### src/rtl/hls_ctl_mc_if.sv
// Host CSR bus (Avalon-MM slave side) for the HLS match-engine control block.
// Word-addressed, fixed read latency of one cycle, no wait states.
interface hls_ctl_mc_if;
    logic [2:0]  address;
    logic        write;
    logic [31:0] writedata;
    logic        read;
    logic [31:0] readdata;
    logic        readdata_valid;
    logic        waitrequest;

    modport master (
        output address, write, writedata, read,
        input  readdata, readdata_valid, waitrequest
    );

    modport slave (
        input  address, write, writedata, read,
        output readdata, readdata_valid, waitrequest
    );
endinterface

### src/rtl/hls_ctl_mc.sv
// Multi-channel control/status for Aho-Corasick HLS kernels: pointers,
// soft-reset stretching, start/busy tracking and per-channel result FIFOs.
module hls_ctl_mc #(
    parameter int CH_CNT    = 4,
    parameter int PTR_W     = 64,
    parameter int RES_W     = 32,
    parameter int RES_DEPTH = 8,
    parameter int RST_PULSE = 4
) (
    input  logic                    clk_i,
    input  logic                    rst_n_i,
    hls_ctl_mc_if.slave             csr,
    input  logic [CH_CNT-1:0]       res_write_i,
    input  logic [CH_CNT*RES_W-1:0] res_data_i,
    input  logic [CH_CNT-1:0]       done_i,
    output logic [CH_CNT-1:0]       rst_o,
    output logic [CH_CNT-1:0]       start_o,
    output logic [CH_CNT*PTR_W-1:0] ptr_o
);
    localparam int AW = $clog2(RES_DEPTH);
    localparam int CW = $clog2(RST_PULSE + 1);
    localparam logic [3:0] CH_N = 4'(CH_CNT);
    localparam logic [AW:0] FULL = (AW+1)'(RES_DEPTH);

    logic [PTR_W-1:0] ptr [CH_CNT];
    logic [31:0]      shadow;
    logic [2:0]       ch_sel;
    logic [CH_CNT-1:0] busy, ovf;
    logic [CW-1:0]    rcnt [CH_CNT];
    logic [RES_W-1:0] mem  [CH_CNT][RES_DEPTH];
    logic [AW-1:0]    wp [CH_CNT];
    logic [AW-1:0]    rp [CH_CNT];
    logic [AW:0]      cnt [CH_CNT];

    logic [31:0] wd;
    logic wr_ctrl, wr_sel, wr_lo, wr_hi, wr_clr, rd_pop;

    assign wd      = csr.writedata;
    assign wr_ctrl = csr.write && csr.address == 3'd0;
    assign wr_sel  = csr.write && csr.address == 3'd2;
    assign wr_lo   = csr.write && csr.address == 3'd3;
    assign wr_hi   = csr.write && csr.address == 3'd4;
    assign wr_clr  = csr.write && csr.address == 3'd7;
    assign rd_pop  = csr.read  && csr.address == 3'd5;
    assign csr.waitrequest = 1'b0;

    logic [CH_CNT-1:0] in_rst, start_ok, pop, push, push_ok, ovf_set;
    logic [PTR_W-1:0]  sel_ptr;
    logic [RES_W-1:0]  sel_head;
    logic [AW:0]       sel_cnt;
    logic [7:0]        busy8, ne8, ovf8;

    always_comb begin
        in_rst   = '0;
        start_ok = '0;
        pop      = '0;
        push     = '0;
        push_ok  = '0;
        ovf_set  = '0;
        sel_ptr  = '0;
        sel_head = '0;
        sel_cnt  = '0;
        busy8    = '0;
        ne8      = '0;
        ovf8     = '0;
        for (int c = 0; c < CH_CNT; c++) begin
            in_rst[c]   = rcnt[c] != '0;
            start_ok[c] = wr_ctrl && wd[8+c] && !wd[c]
                          && !in_rst[c] && !busy[c];
            pop[c]      = rd_pop && ch_sel == 3'(c) && cnt[c] != '0;
            push[c]     = res_write_i[c] && !in_rst[c];
            // A pop in the same cycle frees the slot a full-FIFO push needs
            push_ok[c]  = push[c] && (cnt[c] != FULL || pop[c]);
            ovf_set[c]  = push[c] && !push_ok[c];
            busy8[c]    = busy[c];
            ne8[c]      = cnt[c] != '0;
            ovf8[c]     = ovf[c];
            if (ch_sel == 3'(c)) begin
                sel_ptr  = ptr[c];
                sel_head = mem[c][rp[c]];
                sel_cnt  = cnt[c];
            end
        end
    end

    logic [31:0] rdata;

    always_comb begin
        rdata = '0;
        unique case (csr.address)
            3'd0: rdata = '0;
            3'd1: rdata = {8'd0, ovf8, ne8, busy8};
            3'd2: rdata = {29'd0, ch_sel};
            3'd3: rdata = sel_ptr[31:0];
            3'd4: rdata = 32'(sel_ptr[PTR_W-1:32]);
            3'd5: rdata = sel_cnt != '0 ? 32'(sel_head) : '0;
            3'd6: rdata = 32'(sel_cnt);
            3'd7: rdata = '0;
        endcase
    end

    for (genvar g = 0; g < CH_CNT; g++) begin : g_out
        assign rst_o[g] = !rst_n_i || in_rst[g];
        assign ptr_o[g*PTR_W +: PTR_W] = ptr[g];
    end

    always_ff @(posedge clk_i) begin
        if (!rst_n_i) begin
            shadow             <= '0;
            ch_sel             <= '0;
            busy               <= '0;
            ovf                <= '0;
            start_o            <= '0;
            csr.readdata       <= '0;
            csr.readdata_valid <= 1'b0;
            for (int c = 0; c < CH_CNT; c++) begin
                ptr[c]  <= '0;
                rcnt[c] <= '0;
                wp[c]   <= '0;
                rp[c]   <= '0;
                cnt[c]  <= '0;
            end
        end else begin
            csr.readdata_valid <= csr.read;
            csr.readdata       <= csr.read ? rdata : '0;
            if (wr_sel && {1'b0, wd[2:0]} < CH_N)
                ch_sel <= wd[2:0];
            if (wr_lo)
                shadow <= wd;
            for (int c = 0; c < CH_CNT; c++) begin
                if (wr_hi && ch_sel == 3'(c))
                    ptr[c] <= {wd[PTR_W-33:0], shadow};
                if (wr_ctrl && wd[c])
                    rcnt[c] <= CW'(RST_PULSE);
                else if (in_rst[c])
                    rcnt[c] <= rcnt[c] - CW'(1);
                start_o[c] <= start_ok[c];
                if (in_rst[c])
                    busy[c] <= 1'b0;
                else if (start_ok[c])
                    busy[c] <= 1'b1;
                else if (done_i[c])
                    busy[c] <= 1'b0;
                if (ovf_set[c])
                    ovf[c] <= 1'b1;
                else if (wr_clr && wd[c])
                    ovf[c] <= 1'b0;
                if (in_rst[c]) begin
                    wp[c]  <= '0;
                    rp[c]  <= '0;
                    cnt[c] <= '0;
                end else begin
                    if (push_ok[c]) begin
                        mem[c][wp[c]] <= res_data_i[c*RES_W +: RES_W];
                        wp[c] <= wp[c] + AW'(1);
                    end
                    if (pop[c])
                        rp[c] <= rp[c] + AW'(1);
                    if (push_ok[c] && !pop[c])
                        cnt[c] <= cnt[c] + (AW+1)'(1);
                    else if (!push_ok[c] && pop[c])
                        cnt[c] <= cnt[c] - (AW+1)'(1);
                end
            end
        end
    end
endmodule

### src/flat_wrapper.sv
// flat-port wrapper written by rule: the top's interface ports become plain ports
module hls_ctl_mc_flat 
#(
    parameter int CH_CNT    = 4,
    parameter int PTR_W     = 64,
    parameter int RES_W     = 32,
    parameter int RES_DEPTH = 8,
    parameter int RST_PULSE = 4
)
  (clk_i, rst_n_i, res_write_i, res_data_i, done_i, rst_o, start_o, ptr_o, csr_address, csr_write, csr_writedata, csr_read, csr_readdata, csr_readdata_valid, csr_waitrequest);
  hls_ctl_mc_if csr_i ();
  input  logic clk_i;
  input  logic rst_n_i;
  input  logic [CH_CNT-1:0] res_write_i;
  input  logic [CH_CNT*RES_W-1:0] res_data_i;
  input  logic [CH_CNT-1:0] done_i;
  output logic [CH_CNT-1:0] rst_o;
  output logic [CH_CNT-1:0] start_o;
  output logic [CH_CNT*PTR_W-1:0] ptr_o;
  input wire logic [$bits(csr_i.address)-1:0] csr_address;
  input wire logic [$bits(csr_i.write)-1:0] csr_write;
  input wire logic [$bits(csr_i.writedata)-1:0] csr_writedata;
  input wire logic [$bits(csr_i.read)-1:0] csr_read;
  output wire logic [$bits(csr_i.readdata)-1:0] csr_readdata;
  output wire logic [$bits(csr_i.readdata_valid)-1:0] csr_readdata_valid;
  output wire logic [$bits(csr_i.waitrequest)-1:0] csr_waitrequest;
  assign csr_i.address = csr_address;
  assign csr_i.write = csr_write;
  assign csr_i.writedata = csr_writedata;
  assign csr_i.read = csr_read;
  assign csr_readdata = csr_i.readdata;
  assign csr_readdata_valid = csr_i.readdata_valid;
  assign csr_waitrequest = csr_i.waitrequest;
  hls_ctl_mc #(.CH_CNT(CH_CNT), .PTR_W(PTR_W), .RES_W(RES_W), .RES_DEPTH(RES_DEPTH), .RST_PULSE(RST_PULSE)) u_core (.clk_i(clk_i), .rst_n_i(rst_n_i), .csr(csr_i), .res_write_i(res_write_i), .res_data_i(res_data_i), .done_i(done_i), .rst_o(rst_o), .start_o(start_o), .ptr_o(ptr_o));
endmodule
### config.mk
export PLATFORM = asap7
export DESIGN_NAME = hls_ctl_mc_flat
export DESIGN_NICKNAME = d
export VERILOG_FILES = /design/src/rtl/hls_ctl_mc_if.sv /design/src/rtl/hls_ctl_mc.sv /design/src/flat_wrapper.sv
export SDC_FILE = /design/constraint.sdc
export NUM_CORES = 2
export LEC_CHECK = 0
export ABC_CLOCK_PERIOD_IN_PS = 740
export BUFFER_PORTS_ARGS = -buffer_cell BUFx2_ASAP7_75t_R
export CAP_MARGIN = 20
export CELL_PAD_IN_SITES_DETAIL_PLACEMENT = 0
export CELL_PAD_IN_SITES_GLOBAL_PLACEMENT = 1
export CORE_ASPECT_RATIO = 1.2
export CORE_MARGIN = 1.5
export CORE_UTILIZATION = 30
export CORNER = BC
export CTS_CLUSTER_SIZE = 14
export DETAILED_ROUTE_END_ITERATION = 10
export GPL_ROUTABILITY_DRIVEN = 1
export PLACE_DENSITY = 0.65
export REMOVE_ABC_BUFFERS = 1
export SYNTH_ARGS = -nofsm -noshare
export SYNTH_HDL_FRONTEND = slang
export SYNTH_SLANG_ARGS = --single-unit
### constraint.sdc
# times in ps, capacitances in fF
create_clock -name clk_i -period 740 [get_ports clk_i]
set_input_delay 37 -clock clk_i [delete_from_list [all_inputs] [get_ports clk_i]]
set_output_delay 37 -clock clk_i [all_outputs]
set_load 10 [all_outputs]
* After elaboration in Yosys (flattened, before gate mapping)
Memory sizes are Yosys's and may differ from the RTL's.
Index checks and enable logic that the tools add are counted.
** Cells by class
- Muxes and demuxes :: 211
- $lt $le $gt $ge :: 13
- Equal/unequal tests :: 14
- Reductions and logical operators :: 121
- Bitwise logic cells :: 49
- $add $sub $neg :: 20
** Operator list (number)
- $mux W256 :: 4
- $mux W32 :: 17
- $mux W64 :: 8
- $bmux W32 S3 :: 4
- $demux W32 S3 :: 4
- $pmux W32 S7 :: 1
- $mux W1 :: 133
- $mux W3 :: 24
- $logic_and A1 B1 Y1 :: 67
- $mux W4 :: 16
- $or A1 B1 Y1 :: 40
- $ge A4 B4 Y1 const B :: 8
- $not A3 Y4 :: 8
- $add A3 B1 Y3 const B :: 8
- $logic_not A1 Y1 :: 21
- $reduce_bool A4 Y1 :: 5
- $add A4 B1 Y4 const B :: 4
- $lt A4 B1 Y1 const B :: 4
- $ne A4 B4 Y1 const B :: 4
- $reduce_bool A2 Y1 :: 8
- $sub A4 B1 Y4 const B :: 4
- $eq A3 B2 Y1 const B :: 4
- $eq A3 B3 Y1 const B :: 4
- $reduce_bool A3 Y1 :: 4
- other kinds (8) :: 24
** Word-level totals
- Memories :: 6
- Output and inout bits :: 298
- Flip-flop bits (word level) :: 80
- Word-level logic and storage cells :: 447
- Input port bits :: 175
- Bits in writable memories :: 1332
** Memory list
- u_core.mem :: words 4, width 256, read ports 4, clocked after memory_dff 0, write ports 4, RTL line hls_ctl_mc.sv:30 : logic [RES_W-1:0] mem [CH_CNT][RES_DEPTH];
- u_core.ptr :: words 4, width 64, read ports 4, clocked after memory_dff 0, write ports 4, RTL line hls_ctl_mc.sv:25 : logic [PTR_W-1:0] ptr [CH_CNT];
- u_core.cnt :: words 4, width 4, read ports 4, clocked after memory_dff 0, write ports 4, RTL line hls_ctl_mc.sv:33 : logic [AW:0] cnt [CH_CNT];
- u_core.rcnt :: words 4, width 3, read ports 4, clocked after memory_dff 0, write ports 4, RTL line hls_ctl_mc.sv:29 : logic [CW-1:0] rcnt [CH_CNT];
- u_core.rp :: words 4, width 3, read ports 4, clocked after memory_dff 0, write ports 4, RTL line hls_ctl_mc.sv:32 : logic [AW-1:0] rp [CH_CNT];
- u_core.wp :: words 4, width 3, read ports 4, clocked after memory_dff 0, write ports 4, RTL line hls_ctl_mc.sv:31 : logic [AW-1:0] wp [CH_CNT];

* Depth between registers and ports, before layout
- Depth in word-level cells :: 14
- Mapped depth :: 10

* Worst setup path after synthesis
Ideal clock, no wire load.
- Path kind :: register -> register
- From :: register u_core.ch_sel[0]
- To :: memory u_core.mem[3][23] in the netlist's numbering
- Data arrival time :: 237.4 ps
- Setup slack :: 487.6 ps
- Setup time :: 15.1 ps
- Path buffers :: 3
- Cell stages (with the launch flop) :: 10
- Cell sequence :: DFFHQNx1 > BUFx4f > INVx1 > AND3x1 > AOI21x1 > OR5x1 > BUFx3 > BUFx2 > NAND2x1 > OA21x2
** RTL lines
- start, declared :: RTL line hls_ctl_mc.sv:27 : logic [2:0] ch_sel;
- start signal, assigned :: RTL line hls_ctl_mc.sv:127 : ch_sel <= wd[2:0];
- end, declared :: RTL line hls_ctl_mc.sv:30

==> results by group <==
Pwr
  • Fraction of power consumed by sequential logic: 44.6%
  • Part of the total power dissipated in combinational logic: 20.6%
  • PwrDens: 8502 nW/µm²
  • Net load switching power: 2.250 mW
  • Clock Power Share: 34.8%
  • Internal Power: 6.815 mW
  • Switch share: 24.82%
  • Worst-case vdd ir drop: 3572 µV
  • Reported leakage power: 715.0 nW

Placed design
  • Number of buffer cells added on primary ports: 471
  • Final RePlAce weighted congestion: 0.5703
  • Placement-stage worst setup slack: 226.2 ps
  • Post-detailed-placement half-perimeter wirelength: 18.28 mm

GRT
  • Wire length of the first global-routing pass: 39.47 mm
  • Total global-route track usage: 9.248%
  • Pin count of the biggest net entering global routing: 148
  • Total gr overflow: 0
  • Via count of the first global-routing pass: 61578

Drt
  • Count of antenna-violating nets left after detailed routing: 0
  • Routed M3 length: 13.68 mm
  • Routed vias: 70368
  • Length of routed M4 wiring: 2.418 mm
  • DR WL/cell: 3.142 µm
  • Remaining routing DRC violations: 0
  • Pre-antenna DRT Iters: 4
  • Total length of routed wires: 27.88 mm
  • Number of violations reported at the end of detailed-routing iteration 0: 1468
  • Average via count per standard cell: 7.930
  • Wire length on M2: 11.03 mm

Setup path
  • Cell type group with the largest total delay on the critical path: simple AND/OR/NAND/NOR gates
  • Class of the most critical setup path: reg2reg
  • Setup slack of the most critical reg-to-reg path: 178 ps
  • Arrival time of the worst setup path: 637 ps
  • Slowest cell on the critical path: DFFHQNx1_ASAP7_75t_R
  • Max incr delay on CP: 100 ps
  • Buffering stage count on the worst path with inverters included: 2
  • Startpoint kind of the worst setup timing path: flop
  • Critical path capture point type: flop
  • Critical path fanouts, max: 95
  • Data required time of the critical path: 815 ps
  • Crit path cell chain: AND3x4, AND5x2, OA21x2, AND4x2, BUFx3, NOR2x1, AO21x1, BUFx2

Synth
  • Number of different library cells in the post-synthesis netlist: 39
  • Top flip-flop cell by instance count after synthesis: DFFHQNx1_ASAP7_75t_R
  • Seq/Total Area, Yosys: 43.93%
  • Yosys warning total: 1
  • Synth Register Bits: 1412
  • Cell count after synthesis: 7269
  • Post-synthesis average cell area: 0.1289 µm²
  • Post-synthesis async set-or-reset flop share: 0%
  • Post-synthesis cell area: 937.3 µm²

STA
  • Final Max Slew Viols: 0
  • Final setup TNS: 0 ps
  • Top achievable clock speed: 1.778 GHz
  • Min setup slack post-route: 177.6 ps
  • Hold Violations, Final: 0
  • Final period demand of the worst path: 562.4 ps
  • Worst clock skew: 11.77 ps
  • Number of endpoints failing setup at the final stage: 0
  • Max-Slew Margin vs Limit: 6.536%
  • Unrepaired setup endpoints after global routing: no
  • Least-Margin Pin Slew: 299.1 ps
  • Fraction of the cycle the final worst path needs: 76.00%

Die
  • I/O pin count: 473
  • Floorplan row count: 226
  • Total die area: 3470 µm²
  • Total core area: 3111 µm²
  • Starting density of the core: 30.13%
  • Die Height: 64.23 µm
  • Die W: 54.03 µm

Clock tree
  • CTS Buf Count: 110
  • Worst-path clk slew: 13 ps
  • Number of buffers on the longest clock path: 3
  • Clock tree from TritonCTS: done
  • Worst-skew pair later-pin latency: 88 ps
  • Count of H-tree levels built during CTS: 3
  • Clock Root Buffer: BUFx16f_ASAP7_75t_R
  • Post-CTS Resized: 0
  • Post-CTS Repair Setup Buffers: 0
  • Number of buffers inserted by hold repair at cts: 863
  • Count of clock tree sinks: 1412

Final layout
  • Most common library cell in the layout ignoring fill and taps: DFFHQNx1_ASAP7_75t_R
  • Commonest non-fill, non-tap cells in the layout: 1406 x DFFHQNx1_ASAP7_75t_R, 1355 x BUFx2_ASAP7_75t_R, 1231 x AO21x1_ASAP7_75t_R
  • Synthesis-to-finish area growth: 13.76%
  • Filler cells: 14303
  • Count of antenna diodes in the layout: 0
  • Net count reported at finish: 8341
  • Share of post-route cells with drive strength above 1: 32.91%

Hold path
  • Hold crit path type: in2reg

Job
  • Max_cap viols: 0

Status
  • Outcome: finished clean
==> cell usage after synthesis (all sizes together) (4+ instances only) <==
cell       n  area, µm²
NAND2    569      49.78
OA211    320      37.32
AND2     350      30.62
DFFHQN  1412      411.7
OAI21    204      23.79
BUF      621      50.64
OA222      5     0.8748
OR3      264      23.09
OR5       13      1.516
INV      557      24.36
XNOR2     13      2.085
OA21     366      37.35
AOI22    129      18.81
AO33      26      3.791
AO22     108      14.17
AND3     190      16.74
AO221     18      2.624
OA33       9      1.312
NOR2     727      63.60
AND4      64      6.532
OR2        5     0.4374
AOI21     16      1.866
AND5      15      1.925
AO21    1231      107.7
NAND3      4     0.6415
AO32       4     0.4666
OR4       20      2.041
==> power groups by stage <==
stage / clock, mW / combinational [mW] / sequential [mW]
final: 3.15 / 1.87 / 4.04
after global routing: 3.27 / 1.95 / 4.07
after CTS: 3.18 / 1.87 / 4.04
after detailed placement: 0 / 1.71 / 4.13
after global placement: 0 / 1.70 / 4.13
after floorplan: 0 / 1.48 / 4.10
==> per-stage QoR <==
stage	util (%)	power (mW)	hold slack [ps]	instances	area, µm²
floorplan	-	5.580	36.55	6648	886.7
global placement	30.58	5.830	42.61	7869	951.2
detailed placement	30.59	5.842	42.56	7870	951.5
CTS	34.27	9.091	0.1856	8873	1066
global route	34.28	9.289	8.964	8874	1066
finish	34.28	9.066	17.07	8874	1066
==> registers in the layout, summed over array words and instances, names as in the netlist, 12 cells and up <==
| signal | count |
|---|---|
| u_core.rp | 12 |
| u_core.csr.readdata | 32 |
| u_core.cnt | 16 |
| u_core.wp | 12 |
| u_core.shadow | 32 |
| u_core.ptr | 256 |
| u_core.rcnt | 12 |
| u_core.mem | 1024 |
==> kinds of logic after synthesis <==
| group | after synthesis | share of synthesized area (%) |
|---|---|---|
| AOI/OAI and AO/OA | 2442 | 26.80 |
| and+or+nand+nor | 2221 | 21.01 |
| DFF | 1412 | 43.93 |
| buffers and inverters | 1178 | 8.001 |
| xor gates and xnor gates | 15 | 0.2567 |
| other | 1 | 0.004667 |
==> final timing paths <==
check / start / cells past startpoint / to
max: u_core.ch_sel[1] / 8 / u_core.mem[0][141]
min: res_data_i[20] / 5 / u_core.mem[0][244]
max reg2reg: u_core.ch_sel[1] / 8 / u_core.mem[0][141]
min reg2reg: u_core.shadow[22] / 1 / u_core.ptr[0][214]
==> layer usage <==
metal | track usage [%] | part of all wire [%]
M5 | 1.580 | 2.7
M3 | 19.22 | 49
M7 | 0 | 0
M6 | 0 | 0.025
M4 | 2.529 | 8.7
M2 | 21.46 | 40
==> cell type report <==
type	instances	area [µm²]	area share, %
multi-input cells	4678	453.8	42.56
flip-flops and latches	1412	411.9	38.63
repair buffers	1406	104.7	9.822
clock buffers	133	48.78	4.575
inverters	557	24.45	2.293
well taps	680	19.83	1.860
clock inverters	7	2.712	0.2543
tie cells	1	0.04374	0.004102
==> worst register-to-register path: cells and delay by family, from the launching register on <==
family                 cells  stage delay, ps
AOI/OAI and AO/OA          2              65
buffers and inverters      2             114
DFF                        1             100
and+or+nand+nor            4             274
Power figures use the tool's default switching activity.
